**src/rtl/param_fifo.sv**
```systemverilog
// param_fifo
// Parameterised synchronous FIFO with show-ahead read data, occupancy count,
// almost-full / almost-empty thresholds and one-cycle overflow / underflow
// pulses for rejected requests.
//
// Parameters:
//   WIDTH     data word width in bits
//   DEPTH     number of storage entries (power of two, >= 2)
//   AF_LEVEL  almost_full asserts when count >= AF_LEVEL
//   AE_LEVEL  almost_empty asserts when count <= AE_LEVEL
//
// Ports:
//   ck            clock, all state changes on the rising edge
//   reset         synchronous reset, active-low
//   flush         empties the queue; same-cycle insert/remove are ignored
//   insert        write request (data_in is stored at the tail)
//   remove        pop request (head entry is discarded)
//   data_in       write data
//   data_out      head-of-queue word, zero while empty
//   full          count == DEPTH
//   empty         count == 0
//   almost_full   count >= AF_LEVEL
//   almost_empty  count <= AE_LEVEL
//   count         current occupancy
//   overflow      pulse the cycle after an insert was rejected
//   underflow     pulse the cycle after a remove was rejected
module param_fifo #(
    parameter int WIDTH    = 8,
    parameter int DEPTH    = 16,
    parameter int AF_LEVEL = DEPTH - 2,
    parameter int AE_LEVEL = 2
) (
    input  logic                     ck,
    input  logic                     reset,
    input  logic                     flush,
    input  logic                     insert,
    input  logic                     remove,
    input  logic [WIDTH-1:0]         data_in,
    output logic [WIDTH-1:0]         data_out,
    output logic                     full,
    output logic                     empty,
    output logic                     almost_full,
    output logic                     almost_empty,
    output logic [$clog2(DEPTH):0]   count,
    output logic                     overflow,
    output logic                     underflow
);

    localparam int AW = $clog2(DEPTH);
    localparam int CW = AW + 1;

    localparam logic [CW-1:0] DEPTH_C = CW'(DEPTH);
    localparam logic [CW-1:0] AF_C    = CW'(AF_LEVEL);
    localparam logic [CW-1:0] AE_C    = CW'(AE_LEVEL);

    logic [WIDTH-1:0] mem [DEPTH];
    logic [AW-1:0]    wp;
    logic [AW-1:0]    rp;

    logic do_push;
    logic do_pop;
    logic reject_insert;
    logic reject_remove;

    // Status flags are pure decodes of the occupancy register.
    assign full         = (count == DEPTH_C);
    assign empty        = (count == '0);
    assign almost_full  = (count >= AF_C);
    assign almost_empty = (count <= AE_C);

    // Show-ahead output; forced to zero while empty so stale memory never
    // leaks out and a same-cycle insert into an empty queue is not bypassed.
    assign data_out = empty ? '0 : mem[rp];

    // A pop only happens when there is something to pop. A push into a full
    // queue is still accepted when a pop in the same cycle frees the slot.
    assign do_pop        = remove && !empty;
    assign do_push       = insert && (!full || do_pop);
    assign reject_insert = insert && !do_push;
    assign reject_remove = remove && empty;

    // Pointer, occupancy and error-pulse registers. Reset beats flush, and
    // flush beats any insert/remove request in the same cycle.
    always_ff @(posedge ck) begin
        if (!reset) begin
            wp        <= '0;
            rp        <= '0;
            count     <= '0;
            overflow  <= 1'b0;
            underflow <= 1'b0;
        end else if (flush) begin
            wp        <= '0;
            rp        <= '0;
            count     <= '0;
            overflow  <= 1'b0;
            underflow <= 1'b0;
        end else begin
            overflow  <= reject_insert;
            underflow <= reject_remove;
            if (do_push) begin
                wp <= wp + AW'(1);
            end
            if (do_pop) begin
                rp <= rp + AW'(1);
            end
            if (do_push && !do_pop) begin
                count <= count + CW'(1);
            end else if (do_pop && !do_push) begin
                count <= count - CW'(1);
            end
        end
    end

    // Storage array has no reset; only the pointers define what is valid.
    always_ff @(posedge ck) begin
        if (reset && !flush && do_push) begin
            mem[wp] <= data_in;
        end
    end

endmodule

```
**config.mk**
```make
export PLATFORM = asap7
export DESIGN_NAME = param_fifo
export DESIGN_NICKNAME = d
export VERILOG_FILES = /design/src/rtl/param_fifo.sv
export SDC_FILE = /design/constraint.sdc
export NUM_CORES = 1
export LEC_CHECK = 0
export ABC_AREA = 1
export BUFFER_PORTS_ARGS = -buffer_cell BUFx2_ASAP7_75t_R
export CAP_MARGIN = 0
export CORE_MARGIN = 1.5
export CORE_UTILIZATION = 52
export CORNER = BC
export CTS_CLUSTER_SIZE = 14
export DETAILED_ROUTE_END_ITERATION = 10
export GPL_ROUTABILITY_DRIVEN = 0
export PLACE_DENSITY = 0.76
export SKIP_LAST_GASP = 1
export SYNTH_ARGS = -nofsm -noshare
export SYNTH_HDL_FRONTEND = slang
export SYNTH_SLANG_ARGS = --single-unit
```
**constraint.sdc**
```tcl
# times in ps, capacitances in fF
create_clock -name ck -period 380 [get_ports ck]
set_input_delay 19 -clock ck [delete_from_list [all_inputs] [get_ports ck]]
set_output_delay 19 -clock ck [all_outputs]
set_load 2 [all_outputs]
```
# ---- Word-level counts from Yosys, hierarchy flattened
# Memories as Yosys holds them, arrays and structs flattened. A register that Yosys moved wholly into a read port is not among the register bits.
# Index checks and enable logic that the tools add are counted.
# W data, S select, Z words.
dict set report op_classes {
  addsub 4
  order_cmp 2
  n_eq_ne 1
  muxes 7
  bitwise 1
  reduce_logical 17
}
# op count
set ops {}
lappend ops {{$mux W5} 2}
lappend ops {{$add A4 B1 Y4 const B} 2}
lappend ops {{$logic_and A1 B1 Y1} 8}
lappend ops {{$mux W4} 2}
lappend ops {{$mux W8} 1}
lappend ops {{$add A5 B1 Y5 const B} 1}
lappend ops {{$eq A5 B5 Y1 const B} 1}
lappend ops {{$ge A5 B4 Y1 const B} 1}
lappend ops {{$le A5 B2 Y1 const B} 1}
lappend ops {{$logic_not A1 Y1} 5}
lappend ops {{$logic_not A5 Y1} 1}
lappend ops {{$sub A5 B1 Y5 const B} 1}
lappend ops {{$mux W1} 2}
lappend ops {{$reduce_bool A2 Y1} 1}
lappend ops {{$reduce_or A2 Y1} 1}
lappend ops {{$logic_or A1 B1 Y1} 1}
lappend ops {{$not A1 Y1} 1}
dict set report totals {
  register_bits 15
  ram_bits 128
  inputBits 13
  output_inout_bits 19
  word_cells 38
  n_memories 1
}
# memory depth word_bits read_ports rd_clocked_by_memory_dff wr line_no
set memory_table {}
lappend memory_table {mem 16 8 1 1 1 56} ;# logic [WIDTH-1:0] mem [DEPTH];

# ---- Depth between registers and ports, before layout
# Gate-level depths: netlist (run 1).
dict set report depth {
  ltp_word 9
  mapped_depth 12
  mapped_depth_nobuf 12
}

# ---- Least setup slack after synthesis (run 1)
# OpenSTA, ideal clock, no wires.
dict set report synth_timing {
  path_type {register to register}
  startpoint {register count[3]}
  endpoint {register count[3]}
  setup_ps 11.8
  arrival_ps 265.9
  t_required_ps 368.2
  path_slack_ps 102.3
  path_stages_with_launch 11
  path_buffers 0
  period_less_slack_ps 277.7
  path_cell_list {DFFHQNx1 > NAND2x2 > NOR2x2 > AOI21x1 > NOR2x2 > FAx1 > FAx1 > XOR2x2 > NOR2x1 > OAI22x1 > AOI21x1}
}
dict set report synth_via {
  elab_chain_cells 8
}
# item line_no
set synth_rtl {}
lappend synth_rtl {{start, declared} 44} ;# output logic [$clog2(DEPTH):0] count,
lappend synth_rtl {{start signal, assigned} 107} ;# count <= count + CW'(1);
lappend synth_rtl {{start signal, assigned} 109} ;# count <= count - CW'(1);
lappend synth_rtl {{parallel branches: the longest is 8 deep, another holds $sub A5 B1 Y5} -}
# Several ways; the timed one is not identified. The select of a mux whose other input is x is not followed.
# A chain may end at the register's enable or synchronous reset.

==> results of run 1 <==
cell usage in the layout (no fill, tap or decap), drive strengths merged:
cell	count
AND2	10
AND3	6
AND4	1
AO21	200
AOI21	46
BUF	91
DFFHQN	147
FA	2
INV	76
NAND2	57
NAND3	34
NOR2	21
OA21	3
OAI21	180
OAI22	1
OR3	5
OR4	1
XNOR2	1
XOR2	3
through the flow:
step / instances / total power [uW] / worst slack (ps) / util (%) / hold slack, ps
final: 993 / 1430 / 64.5 / 56.2 / 2.19
after global routing: 993 / 1470 / 53.4 / 56.2 / 0.679
after CTS: 993 / 1440 / 68.8 / 56.2 / 0.465
after detailed placement: 937 / 863 / 86.2 / 52.9 / 35.2
after global placement: 937 / 861 / 88.5 / 52.9 / 35.1
after floorplan: 856 / 833 / 102 / - / 19.0
per-layer routing:
metal  wire (um)  up-vias  track usage [%]
M3          1100      408             16.7
M4           209       48             1.83
M6             1        0                0
M7             0        -                0
M5            37        2             1.82
M2           919     4207             22.6
M1             -     2949                -
layout make-up:
cell class	instances	share of cell area (%)
Clock inverter	9	0.666
Sequential cell	147	35.6
Multi-Input combinational cell	571	50.5
Inverter	67	2.51
Clock buffer	23	3.71
Timing Repair Buffer	68	4.37
Tap cell	108	2.62
critical path, cell delays in order, from the launching register on:
cell and delay [ps]:
DFFHQNx2 82, BUFx3 46, OAI21x1 14, AO21x1 21, AOI21x1 10, OAI21x1 12
AOI21x1 13, BUFx2 19
logic make-up (layout without fill, tap and decap cells):
group | after synthesis | after routing | synth area share [%]
AOI/OAI and AO/OA | 430 | 430 | 39.3
and+or+nand+nor | 135 | 135 | 13.7
buffers and inverters | 138 | 167 | 7.96
xor gates and xnor gates | 4 | 4 | 0.570
DFF | 147 | 147 | 38.1
adders and majority gates | 2 | 2 | 0.362
what timing repair did:
action / 4_1_cts / 5_1_grt
hold endpoints to repair: 48 / 0
resized for setup: 0 / 0
hold buffers: 24 / 0
setup buffers: 0 / 0
final timing paths:
kind / from / endpoint
hold / removal: insert / count[3]
hold reg to reg: mem[15][6] / mem[15][6]
setup reg to reg: count[3] / count[3]
setup / recovery: flop / data_out[7]
sequential cells by signal, indices dropped and copies added, names as in the netlist, named ones only:
register and count:
count 5, mem 128, overflow 1, rp 4
underflow 1, wp 4
power by group:
group / total (uW) / switching [uW] / internal [uW]
registers: 636 / 13.8 / 622
logic: 214 / 131 / 83.1
clock network: 585 / 246 / 338
==> results.json, run 1 <==
{
  "status": "completed",
  "dp_hpwl_um": 1500,
  "io_buffers": 31,
  "netlist_area_sq_um": 113,
  "fin_crit_sh_pct": 83.0,
  "synth_seq_cells": 147,
  "fmax_ghz": 3.17,
  "yosys_warnings": 1,
  "setup_violations": 0,
  "num_antenna_cells": 0,
  "dieArea_sq_um": 314,
  "path_max_fanout": 34,
  "reg2reg_slack_ps": 93,
  "path_class": "flop to output port",
  "hold_viol": 0,
  "synth_area_leader_cell": "DFFHQNx1",
  "cts_tree": "built",
  "initial_utilization_pct": 52.6,
  "nNetsFinal": 887,
  "synth.yosys.seq_area_share_pct": 38.1,
  "fp-row-count": 54,
  "tightest_slew_ps": 159,
  "yosys-top-cells-area": "DFFHQNx1 38%, OAI21x1 19%, AO21x1 16%, AOI21x1 4.8%, NAND3x1 4.7%",
  "fp.coreArea_sq_um": 214,
  "vias_per_cell": 7.67,
  "skew_ps": 4.20,
  "final_area_sq_um": 120,
  "seqCellArea_sq_um": 42.9,
  "vias": 7614,
  "syn_inst": 856,
  "cp.arrival_ps": 297,
  "ff2ff_path_depth": 10,
  "powerDensity_mw_per_mm2": 11900,
  "period_minus_slack_ps": 316,
  "first_pass_iters": 4,
  "synth_top_area_share_pct": 38.1,
  "cts.sinks": 147,
  "leakage_uw": 0.0771,
  "rsz0062_at_grt": "false",
  "grt_max_degree": 37,
  "syn-num-nets": 871,
  "multi_input_area_sq_um": 60.8,
  "synth_commonest_cells": "200 x AO21x1, 180 x OAI21x1, 147 x DFFHQNx1",
  "ys_types": 28,
  "syn2layout_area_growth_pct": 6.87,
  "h-tree-depth": 4,
  "drv_cap": 0,
  "clock_latency_ps": 63,
  "yosys.cell_count.top_type": "AO21x1",
  "fin_setup_tns_ps": 0,
  "n_fill_cell": 1061,
  "drive_above_1_share_pct": 15.9,
  "dpl_cell_area_sq_um": 113,
  "first_global_vias": 6665,
  "numCtsBuffers": 17,
  "grt_pass1_wl_um": 3600,
  "crit_required_ps": 361,
  "wl_per_cell_um": 2.28,
  "ir_drop_uv": 3930,
  "ant_nets": 0,
  "clockRootBuffer": "BUFx4",
  "async_flop_share_pct": 0,
  "min_path_cells": 5,
  "maxSlewViolCount": 0,
  "clk_pin_slew_ps": 13,
  "syn_avg_cell_area_sq_um": 0.132,
  "synth_ff_type": "DFFHQNx1",
  "hold_class": "input pin to flop",
  "overflow": 0,
  "drc": 0,
  "wirelength_um": 2260,
  "cp-end-kind": "output port",
  "maxSlewHeadroom_pct": 50.3,
  "die_w_um": 17.7,
  "drt_iter0_markers": 163,
  "cts.path.max_buffers": 2,
  "die-height_um": 17.7,
  "gr-usage-all-layers_pct": 8.81,
  "cp-start-kind": "flop",
  "pin_count": 32
}
Note: power is estimated with default switching activity, not from simulation.
==> inputs of run 2 (changes only) <==
--- a/config.mk
+++ b/config.mk
@@ -5,7 +5,7 @@
 export SDC_FILE = /design/constraint.sdc
 export NUM_CORES = 1
 export LEC_CHECK = 0
-export ABC_AREA = 1
+export ABC_AREA = 0
 export BUFFER_PORTS_ARGS = -buffer_cell BUFx2_ASAP7_75t_R
 export CAP_MARGIN = 0
 export CORE_MARGIN = 1.5
@@ -14,7 +14,7 @@
 export CTS_CLUSTER_SIZE = 14
 export DETAILED_ROUTE_END_ITERATION = 10
 export GPL_ROUTABILITY_DRIVEN = 0
-export PLACE_DENSITY = 0.76
+export PLACE_DENSITY = 0.79
 export SKIP_LAST_GASP = 1
 export SYNTH_ARGS = -nofsm -noshare
 export SYNTH_HDL_FRONTEND = slang
==> constraint.sdc (replaced) <==
# times in ps, capacitances in fF
create_clock -name ck -period 280 [get_ports ck]
set_input_delay 14 -clock ck [delete_from_list [all_inputs] [get_ports ck]]
set_output_delay 14 -clock ck [all_outputs]
set_load 2 [all_outputs]
==> run 2 against run 1 <==
  * Power grew 43%
  * Final cell count fell by 0.50%
  * Via count shrank 7.0%
  * Core utilization is 3.1 points higher
  * Register-to-register slack worse by 82 ps
  * Global-route usage fell by 0.67 points
  * Die area decreased by 6.6%
  * Setup slack got worse by 61 ps
  * Sequential share of layout area is 1.7 points higher
==> results.json, run 2 <==
{
  "synth_commonest_cells": "147 x DFFHQNx1, 127 x NAND2x1, 84 x INVx1",
  "vias": 7078,
  "maxSlewHeadroom_pct": 62.9,
  "die_w_um": 17.1,
  "wl_per_cell_um": 2.04,
  "powerDensity_mw_per_mm2": 17800,
  "clockRootBuffer": "BUFx4",
  "m2_length_um": 770,
  "fin_crit_sh_pct": 98.8,
  "dpl_cell_area_sq_um": 105,
  "pin_count": 32,
  "cts.sinks": 147,
  "vias_per_cell": 7.16,
  "wl_m3_um": 1030,
  "yosys_warnings": 1,
  "yosys.cell_count.top_type": "DFFHQNx1",
  "mostFrequentLayoutCell": "DFFHQNx1",
  "syn-num-nets": 844,
  "maxUsedRoutingLayer": "M5",
  "hold_viol": 0,
  "cts.path.max_buffers": 2,
  "yosys-top-cells-area": "DFFHQNx1 41%, NAND2x1 11%, OA21x2 7.4%, OA211x2 6.8%, NOR2x1 6.4%",
  "ant_nets": 0,
  "first_pass_iters": 4,
  "dieArea_sq_um": 293,
  "hold_slack_ps": 3.00,
  "m4_length_um": 176,
  "cp-end-kind": "output port",
  "final_area_sq_um": 115,
  "drt_iter0_markers": 163,
  "nNetsFinal": 888,
  "overflow": 0,
  "cp.arrival_ps": 263,
  "rsz0062_at_grt": "true",
  "maxSlewViolCount": 0,
  "leakage_uw": 0.0812,
  "path_class": "flop to output port",
  "top_register": "mem",
  "ys_types": 26,
  "gr-usage-all-layers_pct": 8.14,
  "io_buffers": 31,
  "setup_violations": 0,
  "syn_avg_cell_area_sq_um": 0.125,
  "syn_inst": 829,
  "die-height_um": 17.1,
  "first_global_vias": 6414,
  "synth_seq_cells": 147,
  "drive_above_1_share_pct": 33.4,
  "syn2layout_area_growth_pct": 11.0,
  "wirelength_um": 2010,
  "clk_pin_slew_ps": 12,
  "final_cell_mix": "146 x DFFHQNx1, 127 x NAND2x1, 84 x INVx1, 75 x NOR2x1, 75 x OA21x2",
  "synth_area_leader_cell": "DFFHQNx1",
  "path_max_fanout": 36,
  "fp-row-count": 51,
  "async_flop_share_pct": 0,
  "cts_tree": "built",
  "fmax_ghz": 3.61,
  "crit_required_ps": 266,
  "reg_top3": "mem: 128 flops, count: 5 flops",
  "initial_utilization_pct": 53.4,
  "synth.yosys.seq_area_share_pct": 41.4,
  "status": "completed",
  "tightest_slew_ps": 119,
  "fp.coreArea_sq_um": 194,
  "clock_latency_ps": 63,
  "synth_ff_type": "DFFHQNx1",
  "dp_hpwl_um": 1190,
  "final_core_util_pct": 59.3,
  "grt_max_degree": 47,
  "drv_cap": 0,
  "ir_drop_uv": 5580,
  "period_minus_slack_ps": 277,
  "fin_setup_tns_ps": 0,
  "grt_pass1_wl_um": 3140,
  "num_antenna_cells": 0,
  "skew_ps": 4.00,
  "largest_register_ffs": 128,
  "netlist_area_sq_um": 104,
  "numCtsBuffers": 17,
  "drc": 0,
  "hold_class": "input pin to flop",
  "cp-start-kind": "flop",
  "synth_top_area_share_pct": 41.4,
  "h-tree-depth": 4
}
==> run 2: cell types whose count changed in the layout (fill, tap and decap cells not counted), sizes merged, moves of 11 or more <==
cell and change:
AOI21 -46, OA211 +60, OR4 +11, BUF +32
AND3 +15, OA21 +72, AO21 -110, OR3 +30
NAND3 -34, OAI21 -175, INV +12, NAND2 +70
NOR2 +55
==> run 2: cell families (layout without fill, tap and decap cells) <==
| logic type | after synthesis | in the layout | share of synthesized area (%) |
|---|---|---|---|
| xor+xnor | 3 | 3 | 0.464 |
| compound gates | 231 | 231 | 22.7 |
| fa+ha+maj | 2 | 2 | 0.394 |
| simple gates | 292 | 292 | 25.7 |
| flops | 147 | 147 | 41.4 |
| buf+inv | 154 | 211 | 9.37 |
==> run 2: report_power, final <==
part	switching (uW)	internal, uW
clock network	315	573
logic	122	161
registers	29.8	848
==> run 2: metrics by stage <==
| step | setup slack, ps | power, uW | instances |
|---|---|---|---|
| floorplan | -13.0 | 1130 | 829 |
| finish | 3.28 | 2050 | 988 |
| global route | -4.71 | 2090 | 988 |
| CTS | 0.938 | 2050 | 982 |
| detailed placement | 3.13 | 1170 | 911 |
| global placement | 8.22 | 1170 | 911 |
==> run 2: critical path: stages, from the launching register on <==
cell and delay, ps:
DFFHQNx3 50, BUFx12f 18, BUFx12f 19, NAND2x1 8, OA211x2 26, AO21x1 18
OA21x2 18, AO21x1 14, BUFx2 15
==> run 2: layout make-up <==
type	instances	area, sq um
Clock buffer	29	5.74
Clock inverter	3	0.248
Fill cell	977	79.0
Inverter	85	3.73
Multi-Input combinational cell	528	51.2
Sequential cell	147	42.9
Tap cell	102	2.97
Timing Repair Buffer	94	8.28
==> run 2: timing repair <==
item,CTS,global route
hold endpoints to repair,136,0
setup endpoints to repair,8,9
gates cloned,0,3
pin swaps,0,1
setup buffers,1,3
hold buffers,38,0
gates resized for setup,3,12
==> run 2: path summary, 6_finish.rpt <==
| kind | slack [ps] | start | cells after the start | endpoint |
|---|---|---|---|---|
| setup reg to reg | 11 | count[2] | 10 | count[3] |
| hold / removal | 3 | data_in[3] | 4 | mem[9][3] |
| hold reg to reg | 45 | mem[10][6] | 2 | mem[10][6] |
| setup / recovery | 3 | flop | 8 | data_out[4] |
==> run 2: routing by layer <==
layer / vias up / global-route usage [%]
M5: 0 / 1.79
M4: 42 / 2.42
M3: 373 / 17.0
M6: 0 / 0
M1: 2830 / -
M7: - / 0
M2: 3833 / 18.3
==> inputs of run 3 (changes only) <==
--- a/config.mk
+++ b/config.mk
@@ -9,12 +9,12 @@
 export BUFFER_PORTS_ARGS = -buffer_cell BUFx2_ASAP7_75t_R
 export CAP_MARGIN = 0
 export CORE_MARGIN = 1.5
-export CORE_UTILIZATION = 52
+export CORE_UTILIZATION = 45
 export CORNER = BC
 export CTS_CLUSTER_SIZE = 14
 export DETAILED_ROUTE_END_ITERATION = 10
 export GPL_ROUTABILITY_DRIVEN = 0
-export PLACE_DENSITY = 0.79
+export PLACE_DENSITY = 0.71
 export SKIP_LAST_GASP = 1
 export SYNTH_ARGS = -nofsm -noshare
 export SYNTH_HDL_FRONTEND = slang
==> run 3 against run 2 <==
  * Wire length is 0.89% higher
  * Combinational power hardly changed
  * Critical path depth stayed put
  * Clock power is 2.8% higher
  * Non-clock buffer count is 1 higher
  * Die area is 13% higher
  * Sequential power hardly changed
  * Global-route usage is 0.82 points lower
  * Clock skew is 0.65 ps lower
  * Flip-flop and latch count stayed put
  * Count of clock-buffer cells in the layout stayed put
  * Via count is 0.18% higher
  * Highest routed layer unchanged
==> results.json, run 3 (synthesis gave the netlist of run 2 again) <==
{
  "dieArea_sq_um": 330,
  "final_cell_mix": "146 x DFFHQNx1, 127 x NAND2x1, 83 x INVx1, 75 x NOR2x1, 75 x OA21x2",
  "fp.coreArea_sq_um": 225,
  "hold_viol": 0,
  "h-tree-depth": 4,
  "ff2ff_path_depth": 10,
  "drt_iter0_markers": 118,
  "period_minus_slack_ps": 276,
  "cts_tree": "built",
  "cp.arrival_ps": 262,
  "finalWorstSetupSlack_ps": 4.36,
  "fin_setup_tns_ps": 0,
  "grt_pass1_wl_um": 3120,
  "powerDensity_mw_per_mm2": 18000,
  "cp-end-kind": "output port",
  "initial_utilization_pct": 46.2,
  "ir_drop_uv": 7410,
  "maxSlewHeadroom_pct": 63.0,
  "hold_class": "input pin to flop",
  "crit_required_ps": 266,
  "mostFrequentLayoutCell": "DFFHQNx1",
  "wirelength_um": 2030,
  "dp_hpwl_um": 1210,
  "maxSlewViolCount": 0,
  "final_area_sq_um": 116,
  "io_buffers": 31,
  "fmax_ghz": 3.63,
  "clock_latency_ps": 62,
  "status": "completed",
  "fp-row-count": 55,
  "ant_nets": 0,
  "top_register": "mem",
  "n_fill_cell": 1132,
  "first_pass_iters": 4,
  "wl_per_cell_um": 2.04,
  "setup_violations": 0,
  "path_max_fanout": 21,
  "num_antenna_cells": 0,
  "pin_count": 32,
  "reg_top3": "mem: 128 flops, count: 5 flops",
  "drv_cap": 0,
  "cts.sinks": 147,
  "fin_total_pwr_uw": 2080,
  "vias": 7091,
  "gr-usage-all-layers_pct": 7.32,
  "path_class": "flop to output port",
  "largest_register_ffs": 128,
  "grt_max_degree": 51,
  "cts.path.max_buffers": 2,
  "drc": 0,
  "dpl_worst_slack_ps": 11.8,
  "min_path_cells": 5,
  "clockRootBuffer": "BUFx4",
  "reg2reg_slack_ps": 15,
  "dpl_cell_area_sq_um": 105,
  "drive_above_1_share_pct": 33.5,
  "vias_per_cell": 7.12,
  "clk_pin_slew_ps": 12,
  "die-height_um": 18.2,
  "first_global_vias": 6319,
  "rsz0062_at_grt": "true",
  "overflow": 0,
  "nNetsFinal": 889,
  "numCtsBuffers": 17,
  "seqCellArea_sq_um": 42.9,
  "die_w_um": 18.2,
  "fin_crit_sh_pct": 98.4,
  "skew_ps": 3.35,
  "tightest_slew_ps": 118,
  "syn2layout_area_growth_pct": 11.4,
  "cp-start-kind": "flop",
  "multi_input_area_sq_um": 51.2,
  "leakage_uw": 0.0813
}
run 3: metrics by stage:
step	std cells	util, %	hold WS [ps]
2_1_floorplan	829	-	13.5
3_3_place_gp	920	46.8	30.7
3_5_place_dp	920	46.8	30.6
4_1_cts	989	50.9	0.486
5_1_grt	996	51.4	1.58
6_report	996	51.4	3.09
run 3: worst paths after layout:
check             start     endpoint
max                flop  data_out[3]
min              remove         flop
max reg2reg    count[2]     count[3]
min reg2reg  mem[11][4]   mem[11][4]
run 3: layer usage:
layer / up-vias / wire (um) / GRT usage, %
M6: 0 / 0 / 0
M4: 38 / 154 / 2.01
M1: 2830 / - / -
M5: 0 / 31 / 1.24
M7: - / 0 / 0
M3: 345 / 1020 / 15.1
M2: 3878 / 828 / 17.1
run 3: layout make-up:
| cell class | instances | share of cell area, % |
|---|---|---|
| clock buffers | 29 | 5.15 |
| inverters | 85 | 3.24 |
| well taps | 110 | 2.78 |
| flip-flops and latches | 147 | 37.1 |
| repair buffers | 95 | 7.20 |
| clock inverters | 2 | 0.177 |
| multi-input cells | 528 | 44.3 |
run 3: what timing repair did:
| action | CTS | global route |
|---|---|---|
| setup buffers | 1 | 3 |
| gates cloned | 0 | 3 |
| gates resized for setup | 4 | 11 |
| setup endpoints to repair | 8 | 6 |
| hold buffers | 37 | 1 |
| hold endpoints to repair | 135 | 2 |
run 3: critical path: stages, from the launching register on:
cell and delay (ps):
DFFHQNx3 49, BUFx6f 18, BUFx12f 17, NAND2x1 9
OA211x2 27, OR3x1 21, OA21x2 14, AO21x1 14
BUFx2 15
run 3: where the power goes:
part / internal [uW] / switching (uW) / leakage, uW
sequential: 848 / 29.6 / 0.0196
clock: 595 / 318 / 0.00582
combinational: 162 / 123 / 0.0559
total: 1610 / 470 / 0.0813
